$ cat config.mk
export PLATFORM = asap7
export DESIGN_NAME = bounce_gen_flat
export DESIGN_NICKNAME = d
export VERILOG_FILES = /design/src/rtl/debounce_pkg.sv /design/src/rtl/bounce_gen_if.sv /design/src/rtl/lfsr16.sv /design/src/rtl/bounce_gen.sv /design/src/flat_wrapper.sv
export SDC_FILE = /design/constraint.sdc
export NUM_CORES = 1
export LEC_CHECK = 0
export BUFFER_PORTS_ARGS = -buffer_cell BUFx2_ASAP7_75t_R
export CAP_MARGIN = 20
export CORE_MARGIN = 1.5
export CORE_UTILIZATION = 45
export CORNER = TC
export CTS_CLUSTER_SIZE = 10
export DETAILED_ROUTE_END_ITERATION = 10
export PLACE_DENSITY_LB_ADDON = 0.25
export SLEW_MARGIN = 20
export SYNTH_ARGS = -nofsm -noshare
export SYNTH_HDL_FRONTEND = slang
export SYNTH_SLANG_ARGS = --single-unit
$ cat constraint.sdc
# times in ps, capacitances in fF
create_clock -name clk_i -period 250 [get_ports clk_i]
set_input_delay 37.5 -clock clk_i [delete_from_list [all_inputs] [get_ports clk_i]]
set_output_delay 37.5 -clock clk_i [all_outputs]
set_load 5 [all_outputs]
$ cat src/rtl/debounce_pkg.sv
// Shared types and constants for the bounce_gen switch-contact emulator.
//   bounce_state_e : FSM state encoding (IDLE, BOUNCE, SETTLE)
//   LfsrTaps       : Galois taps for x^16+x^14+x^13+x^11+1 (right-shifting form)
//   DefaultSeed    : LFSR reset value
//   lfsr_next()    : one Galois LFSR step
package debounce_pkg;

  typedef enum logic [1:0] {
    IDLE   = 2'd0,
    BOUNCE = 2'd1,
    SETTLE = 2'd2
  } bounce_state_e;

  localparam logic [15:0] LfsrTaps    = 16'hB400;
  localparam logic [15:0] DefaultSeed = 16'hACE1;

  // Right-shifting Galois step: the bit shifted out feeds back through the taps.
  function automatic logic [15:0] lfsr_next(logic [15:0] cur);
    logic [15:0] nxt;
    nxt = cur >> 1;
    if (cur[0]) begin
      nxt = nxt ^ LfsrTaps;
    end
    return nxt;
  endfunction

endpackage

$ cat src/rtl/bounce_gen_if.sv
// Signal bundle between a clean-level source and the bounce_gen emulator.
//   level_i     : clean target level (driven by master)
//   sw_o        : emulated bouncing contact (driven by slave)
//   busy_o      : slave is mid-sequence
//   done_tick_o : one-cycle completion pulse
// Modports: master = level source / observer, slave = bounce_gen.
interface bounce_gen_if;

  logic level_i;
  logic sw_o;
  logic busy_o;
  logic done_tick_o;

  modport master (
    output level_i,
    input  sw_o,
    input  busy_o,
    input  done_tick_o
  );

  modport slave (
    input  level_i,
    output sw_o,
    output busy_o,
    output done_tick_o
  );

endinterface

$ cat src/rtl/lfsr16.sv
// Free-running 16-bit Galois LFSR, advanced on every clock.
//   clk_i  : clock (rising edge)
//   rst_i  : asynchronous active-high reset, loads seed_i
//   seed_i : reset value (must be nonzero)
//   q_o    : current LFSR state
module lfsr16
  import debounce_pkg::*;
(
  input  logic        clk_i,
  input  logic        rst_i,
  input  logic [15:0] seed_i,
  output logic [15:0] q_o
);

  logic [15:0] lfsr_q, lfsr_d;

  always_comb begin
    lfsr_d = lfsr_next(lfsr_q);
  end

  always_ff @(posedge clk_i or posedge rst_i) begin
    if (rst_i) begin
      lfsr_q <= seed_i;
    end else begin
      lfsr_q <= lfsr_d;
    end
  end

  assign q_o = lfsr_q;

endmodule

$ cat src/rtl/bounce_gen.sv
// Emulates a mechanical switch: each change of the clean level is reproduced on
// sw_o as NumBounces extra toggles of length len, followed by a stable hold of
// SettleCycles, then a one-cycle done tick. A level change mid-sequence restarts it.
//   clk_i  : clock (rising edge)
//   rst_i  : asynchronous active-high reset
//   bus    : bounce_gen_if.slave (level_i in; sw_o, busy_o, done_tick_o out, all registered)
// Build option: define BOUNCE_GEN_RANDOM_EN to randomise segment lengths as
// MinPulse + lfsr[$clog2(PulseSpan)-1:0]; otherwise every segment is MinPulse
// cycles and no LFSR is built.
module bounce_gen
  import debounce_pkg::*;
#(
  parameter int unsigned MinPulse     = 4,
  parameter int unsigned PulseSpan    = 16,
  parameter int unsigned NumBounces   = 4,
  parameter int unsigned SettleCycles = 20,
  parameter logic [15:0] Seed         = DefaultSeed
) (
  input logic         clk_i,
  input logic         rst_i,
  bounce_gen_if.slave bus
);

`ifdef BOUNCE_GEN_RANDOM_EN
  localparam int unsigned LenMax = MinPulse + PulseSpan - 1;
`else
  localparam int unsigned LenMax = MinPulse;
`endif
  // seg_cnt holds either len-1 or SettleCycles-1; size it for the larger.
  localparam int unsigned SegMax = (LenMax > SettleCycles) ? LenMax - 1 : SettleCycles - 1;
  localparam int unsigned SegW   = (SegMax > 0) ? $clog2(SegMax + 1) : 1;
  localparam int unsigned BncW   = (NumBounces > 0) ? $clog2(NumBounces + 1) : 1;

  if (MinPulse < 1 || SettleCycles < 1 || Seed == 16'h0000 || PulseSpan == 0 ||
      (PulseSpan & (PulseSpan - 1)) != 0 || (NumBounces % 2) != 0) begin : g_param_err
    $error("bounce_gen: illegal parameter set");
  end

  bounce_state_e   state_q, state_d;
  logic            target_q, target_d;
  logic            sw_q, sw_d;
  logic            busy_q, busy_d;
  logic            done_q, done_d;
  logic [SegW-1:0] seg_q, seg_d;
  logic [BncW-1:0] bnc_q, bnc_d;
  logic [SegW-1:0] len_m1;

`ifdef BOUNCE_GEN_RANDOM_EN
  logic [15:0] lfsr_q;
  logic [15:0] rnd;

  lfsr16 u_lfsr (
    .clk_i  (clk_i),
    .rst_i  (rst_i),
    .seed_i (Seed),
    .q_o    (lfsr_q)
  );

  // PulseSpan is a power of two, so the mask keeps the low $clog2(PulseSpan) bits.
  assign rnd    = lfsr_q & 16'(PulseSpan - 1);
  assign len_m1 = SegW'(MinPulse - 1) + SegW'(rnd);
`else
  assign len_m1 = SegW'(MinPulse - 1);
`endif

  always_comb begin
    state_d  = state_q;
    target_d = target_q;
    sw_d     = sw_q;
    busy_d   = busy_q;
    done_d   = 1'b0;
    seg_d    = seg_q;
    bnc_d    = bnc_q;

    // A level change restarts from any state and outranks segment expiry.
    if (bus.level_i != target_q) begin
      state_d  = BOUNCE;
      target_d = bus.level_i;
      sw_d     = bus.level_i;
      busy_d   = 1'b1;
      seg_d    = len_m1;
      bnc_d    = '0;
    end else begin
      unique case (state_q)
        IDLE: begin
        end
        BOUNCE: begin
          if (seg_q != '0) begin
            seg_d = seg_q - SegW'(1);
          end else if (bnc_q == BncW'(NumBounces)) begin
            state_d = SETTLE;
            sw_d    = target_q;
            seg_d   = SegW'(SettleCycles - 1);
          end else begin
            sw_d  = ~sw_q;
            bnc_d = bnc_q + BncW'(1);
            seg_d = len_m1;
          end
        end
        SETTLE: begin
          if (seg_q != '0) begin
            seg_d = seg_q - SegW'(1);
          end else begin
            state_d = IDLE;
            busy_d  = 1'b0;
            done_d  = 1'b1;
          end
        end
        default: begin
          state_d = IDLE;
          busy_d  = 1'b0;
        end
      endcase
    end
  end

  always_ff @(posedge clk_i or posedge rst_i) begin
    if (rst_i) begin
      state_q  <= IDLE;
      target_q <= 1'b0;
      sw_q     <= 1'b0;
      busy_q   <= 1'b0;
      done_q   <= 1'b0;
      seg_q    <= '0;
      bnc_q    <= '0;
    end else begin
      state_q  <= state_d;
      target_q <= target_d;
      sw_q     <= sw_d;
      busy_q   <= busy_d;
      done_q   <= done_d;
      seg_q    <= seg_d;
      bnc_q    <= bnc_d;
    end
  end

  assign bus.sw_o        = sw_q;
  assign bus.busy_o      = busy_q;
  assign bus.done_tick_o = done_q;

endmodule

$ cat src/flat_wrapper.sv
// flat-port wrapper written by rule: the top's interface ports become plain ports
module bounce_gen_flat import debounce_pkg::*;
#(
  parameter int unsigned MinPulse     = 4,
  parameter int unsigned PulseSpan    = 16,
  parameter int unsigned NumBounces   = 4,
  parameter int unsigned SettleCycles = 20,
  parameter logic [15:0] Seed         = DefaultSeed
)
  (clk_i, rst_i, bus_level_i, bus_sw_o, bus_busy_o, bus_done_tick_o);
  bounce_gen_if bus_i ();
  input logic clk_i;
  input logic rst_i;
  input wire logic [$bits(bus_i.level_i)-1:0] bus_level_i;
  output wire logic [$bits(bus_i.sw_o)-1:0] bus_sw_o;
  output wire logic [$bits(bus_i.busy_o)-1:0] bus_busy_o;
  output wire logic [$bits(bus_i.done_tick_o)-1:0] bus_done_tick_o;
  assign bus_i.level_i = bus_level_i;
  assign bus_sw_o = bus_i.sw_o;
  assign bus_busy_o = bus_i.busy_o;
  assign bus_done_tick_o = bus_i.done_tick_o;
  bounce_gen #(.MinPulse(MinPulse), .PulseSpan(PulseSpan), .NumBounces(NumBounces), .SettleCycles(SettleCycles), .Seed(Seed)) u_core (.clk_i(clk_i), .rst_i(rst_i), .bus(bus_i));
endmodule
== After elaboration in Yosys (flattened, before gate mapping) ==
Cells that the tools add are included.
Word-level totals
  bits of input ports: 3
  word-level logic and storage cells: 56
  output and inout bits: 3
  register bits after elaboration: 14
Cells by class
  bitwise operators: 1
  muxes and demuxes: 24
  reductions and logical operators: 10
  $add $sub $neg: 2
  equality and inequality tests: 12
Operators with widths (number)
  2-to-1 mux 5 bit: 4
  2-to-1 mux 3 bit: 4
  one-hot mux 5 bit (2 select lines): 1
  2-to-1 mux 1 bit: 9
  2-to-1 mux 2 bit: 4
  != test 2 x 1 -> 1 bit (second input constant): 4
  != test 3 x 1 -> 1 bit (second input constant): 2
  != test 3 x 2 -> 1 bit (second input constant): 2
  one-hot mux 2 bit (3 select lines): 1
  AND reduction 2 bit: 3
  nonzero test 5 bit: 1
  subtractor 5 x 1 -> 5 bit (second input constant): 1
  AND reduction 4 bit: 1
  adder 3 x 1 -> 3 bit (second input constant): 1
  equality test 3 bit (second input constant): 1
  AND reduction 3 bit: 1
  nonzero test 3 bit: 1
  equality test 2 x 1 -> 1 bit (second input constant): 1
  equality test 2 bit (second input constant): 1
  zero test 2 bit: 1
  one-hot mux 1 bit (2 select lines): 1
  nonzero test 2 bit: 1
  OR reduction 2 bit: 1
  != test 1 bit: 1
  NOT 1 bit: 1

== Logic depth before layout (Yosys ltp) ==
  depth after elaboration: 5
  mapped depth: 5

== Worst setup path before layout ==
OpenSTA, ideal clock, no wires.
  path type: reg-to-reg
  start: register u_core.seg_q[0]
  end: register u_core.bnc_q[2]
  clock period less this slack: 237.1 ps
  cell stages (with the launch flop): 5
  library setup time: 18.5 ps
  slack: 12.9 ps
  arrival: 218.6 ps
  path through: DFFASRHQNx1 AND5x2 AND5x2 XNOR2x1 AND2x4
Between the ends
  word-level cells in the longest chain between the ends: 3
Ends and longest elaborated chain
  start, declared: line bounce_gen.sv:44  | logic [SegW-1:0] seg_q, seg_d;
  start signal, assigned: line bounce_gen.sv:132  | seg_q <= seg_d;
  nonzero test 5 bit: line bounce_gen.sv:88  | if (seg_q != '0) begin
  != test 2 x 1 -> 1 bit (no line)
  AND reduction 3 bit (no line)
  end signal, assigned: line bounce_gen.sv:133  | bnc_q <= bnc_d;
  end, declared: line bounce_gen.sv:45  | logic [BncW-1:0] bnc_q, bnc_d;
Every way passes these cells.
A chain may end at the register's enable or synchronous reset.

== Final worst setup path ==
  start: register u_core.seg_q[3]
  end: register u_core.bnc_q[2]
Same word-level chain as after synthesis.

==> impl_metrics.py <==
metrics = {
    "worst_setup_path": {
        "path_delay_family": "simple AND/OR/NAND/NOR gates",
        "cp-end-kind": "flip-flop",
        "r2r-end": "u_core.bnc_q[2]",
        "path_class": "flip-flop to flip-flop",
        "worstPathCellList": "AND5x2 > AND5x2 > XNOR2x1 > AND2x4",
        "cpPeakStageDelay_ps": 74,
        "reg2reg_slack_ps": 14,
        "reg2reg_from": "u_core.seg_q[3]",
        "worst-path-buf-inv": 0,
        "critical_path_required_ps": 280,
        "cpMostUsedCell": "AND5x2",
        "path_max_fanout": 6,
        "cpMaxStageDelayCell": "DFFASRHQNx1",
        "arrival_ps": 266,
        "r2r_cells": 4,
        "startpoint_type": "flip-flop",
    },
    "global_route": {
        "track_usage": 0.0396,
        "first_global_vias": 764,
        "overflow": 0,
        "grt_max_degree": 15,
        "grt_pass1_wl_um": 343,
    },
    "finish": {
        "fin_area_sq_um": 15.1,
        "layout-drive-gt1-share": 0.306,
        "n_antenna_cell": 0,
        "nets": 115,
        "final_util": 0.563,
        "areaGrowthSynthToFinish_pct": 21.4,
    },
    "logic_synthesis": {
        "syn_area_sq_um": 12.5,
        "ys_seq_area_frac": 0.426,
        "syn_inst": 85,
        "synthFlopType": "DFFASRHQNx1",
        "ys_types": 27,
        "synth_warnings": 1,
        "synth_top_area_frac": 0.426,
        "avgSynthCellArea_sq_um": 0.147,
        "synth_top_area_cell": "DFFASRHQNx1",
        "yosys-top-cells-count": "14 x DFFASRHQNx1, 12 x INVx1, 8 x NAND2x1",
        "async_flop_share": 1.00,
        "synth_most_common_cell": "DFFASRHQNx1",
        "synth_area_leaders": "DFFASRHQNx1 43%, NAND2x1 5.6%, AND5x2 4.7%",
        "synth_seq_cells": 14,
    },
    "clock_tree": {
        "clock_sinks": 14,
        "htreeDepth": 1,
        "clockRootBuffer": "BUFx2",
        "path_clk_slew_ps": 26,
        "cts_buffer_depth": 2,
        "cts_buffers": 3,
        "ctsResizeCount": 0,
        "cts_hold_buf": 1,
        "cts_tree": "done",
        "cts_setup_buffers": 0,
        "clk_latency_ps": 43,
    },
    "timing": {
        "fin_tns_setup_ps": 0,
        "fin_crit_ps": 236,
        "skew_ps": 3.05,
        "tightestPinTransition_ps": 114,
        "finalHoldViolations": 0,
        "grt_setup_unrepaired": "no",
        "setup_viol": 0,
        "slew_headroom": 0.644,
        "drv_slew": 0,
        "period_share": 0.946,
        "fmax_mhz": 4230,
    },
    "hold_path": {
        "hp-class": "input port to async pin",
    },
    "placed_design": {
        "port-buffer-count": 5,
        "globalplace.congestion": 0.466,
        "post_dp_cell_area_sq_um": 14.7,
        "dp_hpwl_um": 159,
    },
    "detailed_routing": {
        "ant_nets": 0,
        "vias": 847,
        "drc": 0,
        "drt-initial-drc-count": 20,
        "drtPass1Iterations": 4,
        "via_per_inst": 5.68,
        "routed_wl_um": 209,
        "wire_per_inst_um": 1.40,
    },
    "run_status": {
        "status": "complete, no violations",
    },
    "floorplan": {
        "rows": 19,
        "fp.dieH_um": 8.26,
        "core_sq_um": 26.9,
        "ioPinCount": 6,
        "die_w_um": 8.26,
        "start_util": 0.464,
        "die-area_sq_um": 68.3,
    },
    "power_and_ir_drop": {
        "leakagePower_nw": 11.1,
        "irDropWorstVdd_mv": 4.27,
        "power.total_mw": 0.131,
        "cellPowerDensity_mw_per_mm2": 8680,
    },
    "run": {
        "drv_cap": 0,
    },
}
## logic make-up (layout without fill, tap and decap cells)
logic type / Yosys count / count (layout) / synth area share
AND/OR/NAND/NOR: 30 / 30 / 0.267
AO/OA/AOI/OAI: 21 / 21 / 0.180
buffers and inverters: 15 / 28 / 0.0713
flip-flops: 14 / 14 / 0.426
XOR/XNOR: 4 / 4 / 0.0526
other: 1 / 14 / 0.00351
## state kept, by name (all words and copies together) (netlist names)
name,count
u_core.seg_q,5
u_core.bnc_q,3
u_core.state_q,2
u_core.bus.busy_o,1
u_core.bus.done_tick_o,1
u_core.bus.sw_o,1
u_core.target_q,1
## worst register-to-register path, delay by kind of cell (launching register included)
kind                      cells  stage delay (ps)
xor gates and xnor gates      1               25
DFF                           1               74
and+or+nand+nor               3              125
## worst max-delay path by stage
stage | to | slack (ps) | cells past startpoint | startpoint
2_1_floorplan | u_core.bnc_q[2] | 13 | 4 | u_core.seg_q[0]
5_1_grt | u_core.bnc_q[2] | 9 | 4 | u_core.seg_q[3]
6_report | u_core.bnc_q[2] | 14 | 4 | u_core.seg_q[3]
4_1_cts | u_core.bnc_q[2] | 14 | 4 | u_core.seg_q[3]
3_3_place_gp | u_core.bnc_q[2] | 18 | 4 | u_core.seg_q[3]
3_5_place_dp | u_core.bnc_q[2] | 17 | 4 | u_core.seg_q[3]
## stage by stage
stage,setup slack (ps),hold WS [ps],cells
6_report,13.5,16.0,149
5_1_grt,9.46,12.9,149
4_1_cts,13.9,15.0,149
3_5_place_dp,16.8,50.0,144
3_3_place_gp,18.4,49.7,144
2_1_floorplan,12.9,42.8,98
## power by group
part | switching (mW) | leakage (nW) | internal [mW] | total (mW)
logic | 0.0179 | 8.36 | 0.0132 | 0.0311
clock network | 0.0215 | 0.443 | 0.0256 | 0.0471
registers | 0.00347 | 2.29 | 0.0496 | 0.0531
## routing by layer
metal | wire length [um] | track usage
M7 | 0 | 0
M6 | 0 | 0
M5 | 5 | 0.0123
M4 | 18 | 0.0151
M3 | 103 | 0.0751
M2 | 82 | 0.0903
## cell type report
class / count / area [sq um]
clock buffer: 4 / 0.394
timing repair buffer: 12 / 0.962
sequential: 14 / 5.31
tap: 38 / 1.11
multi-input combinational: 55 / 6.23
inverter: 12 / 0.525
tie: 14 / 0.612
fill: 126 / 11.7
## placed cells by master (no fill, tap or decap), types with 4 or more instances in the layout
cell type / count
AND3x1: 4
AO21x1: 6
AOI21x1: 5
BUFx2: 9
BUFx3: 6
DFFASRHQNx1: 14
INVx1: 12
NAND2x1: 8
OA21x2: 5
OR3x1: 4
TIEHIx1: 14
Note: power is estimated with default switching activity, not from simulation.
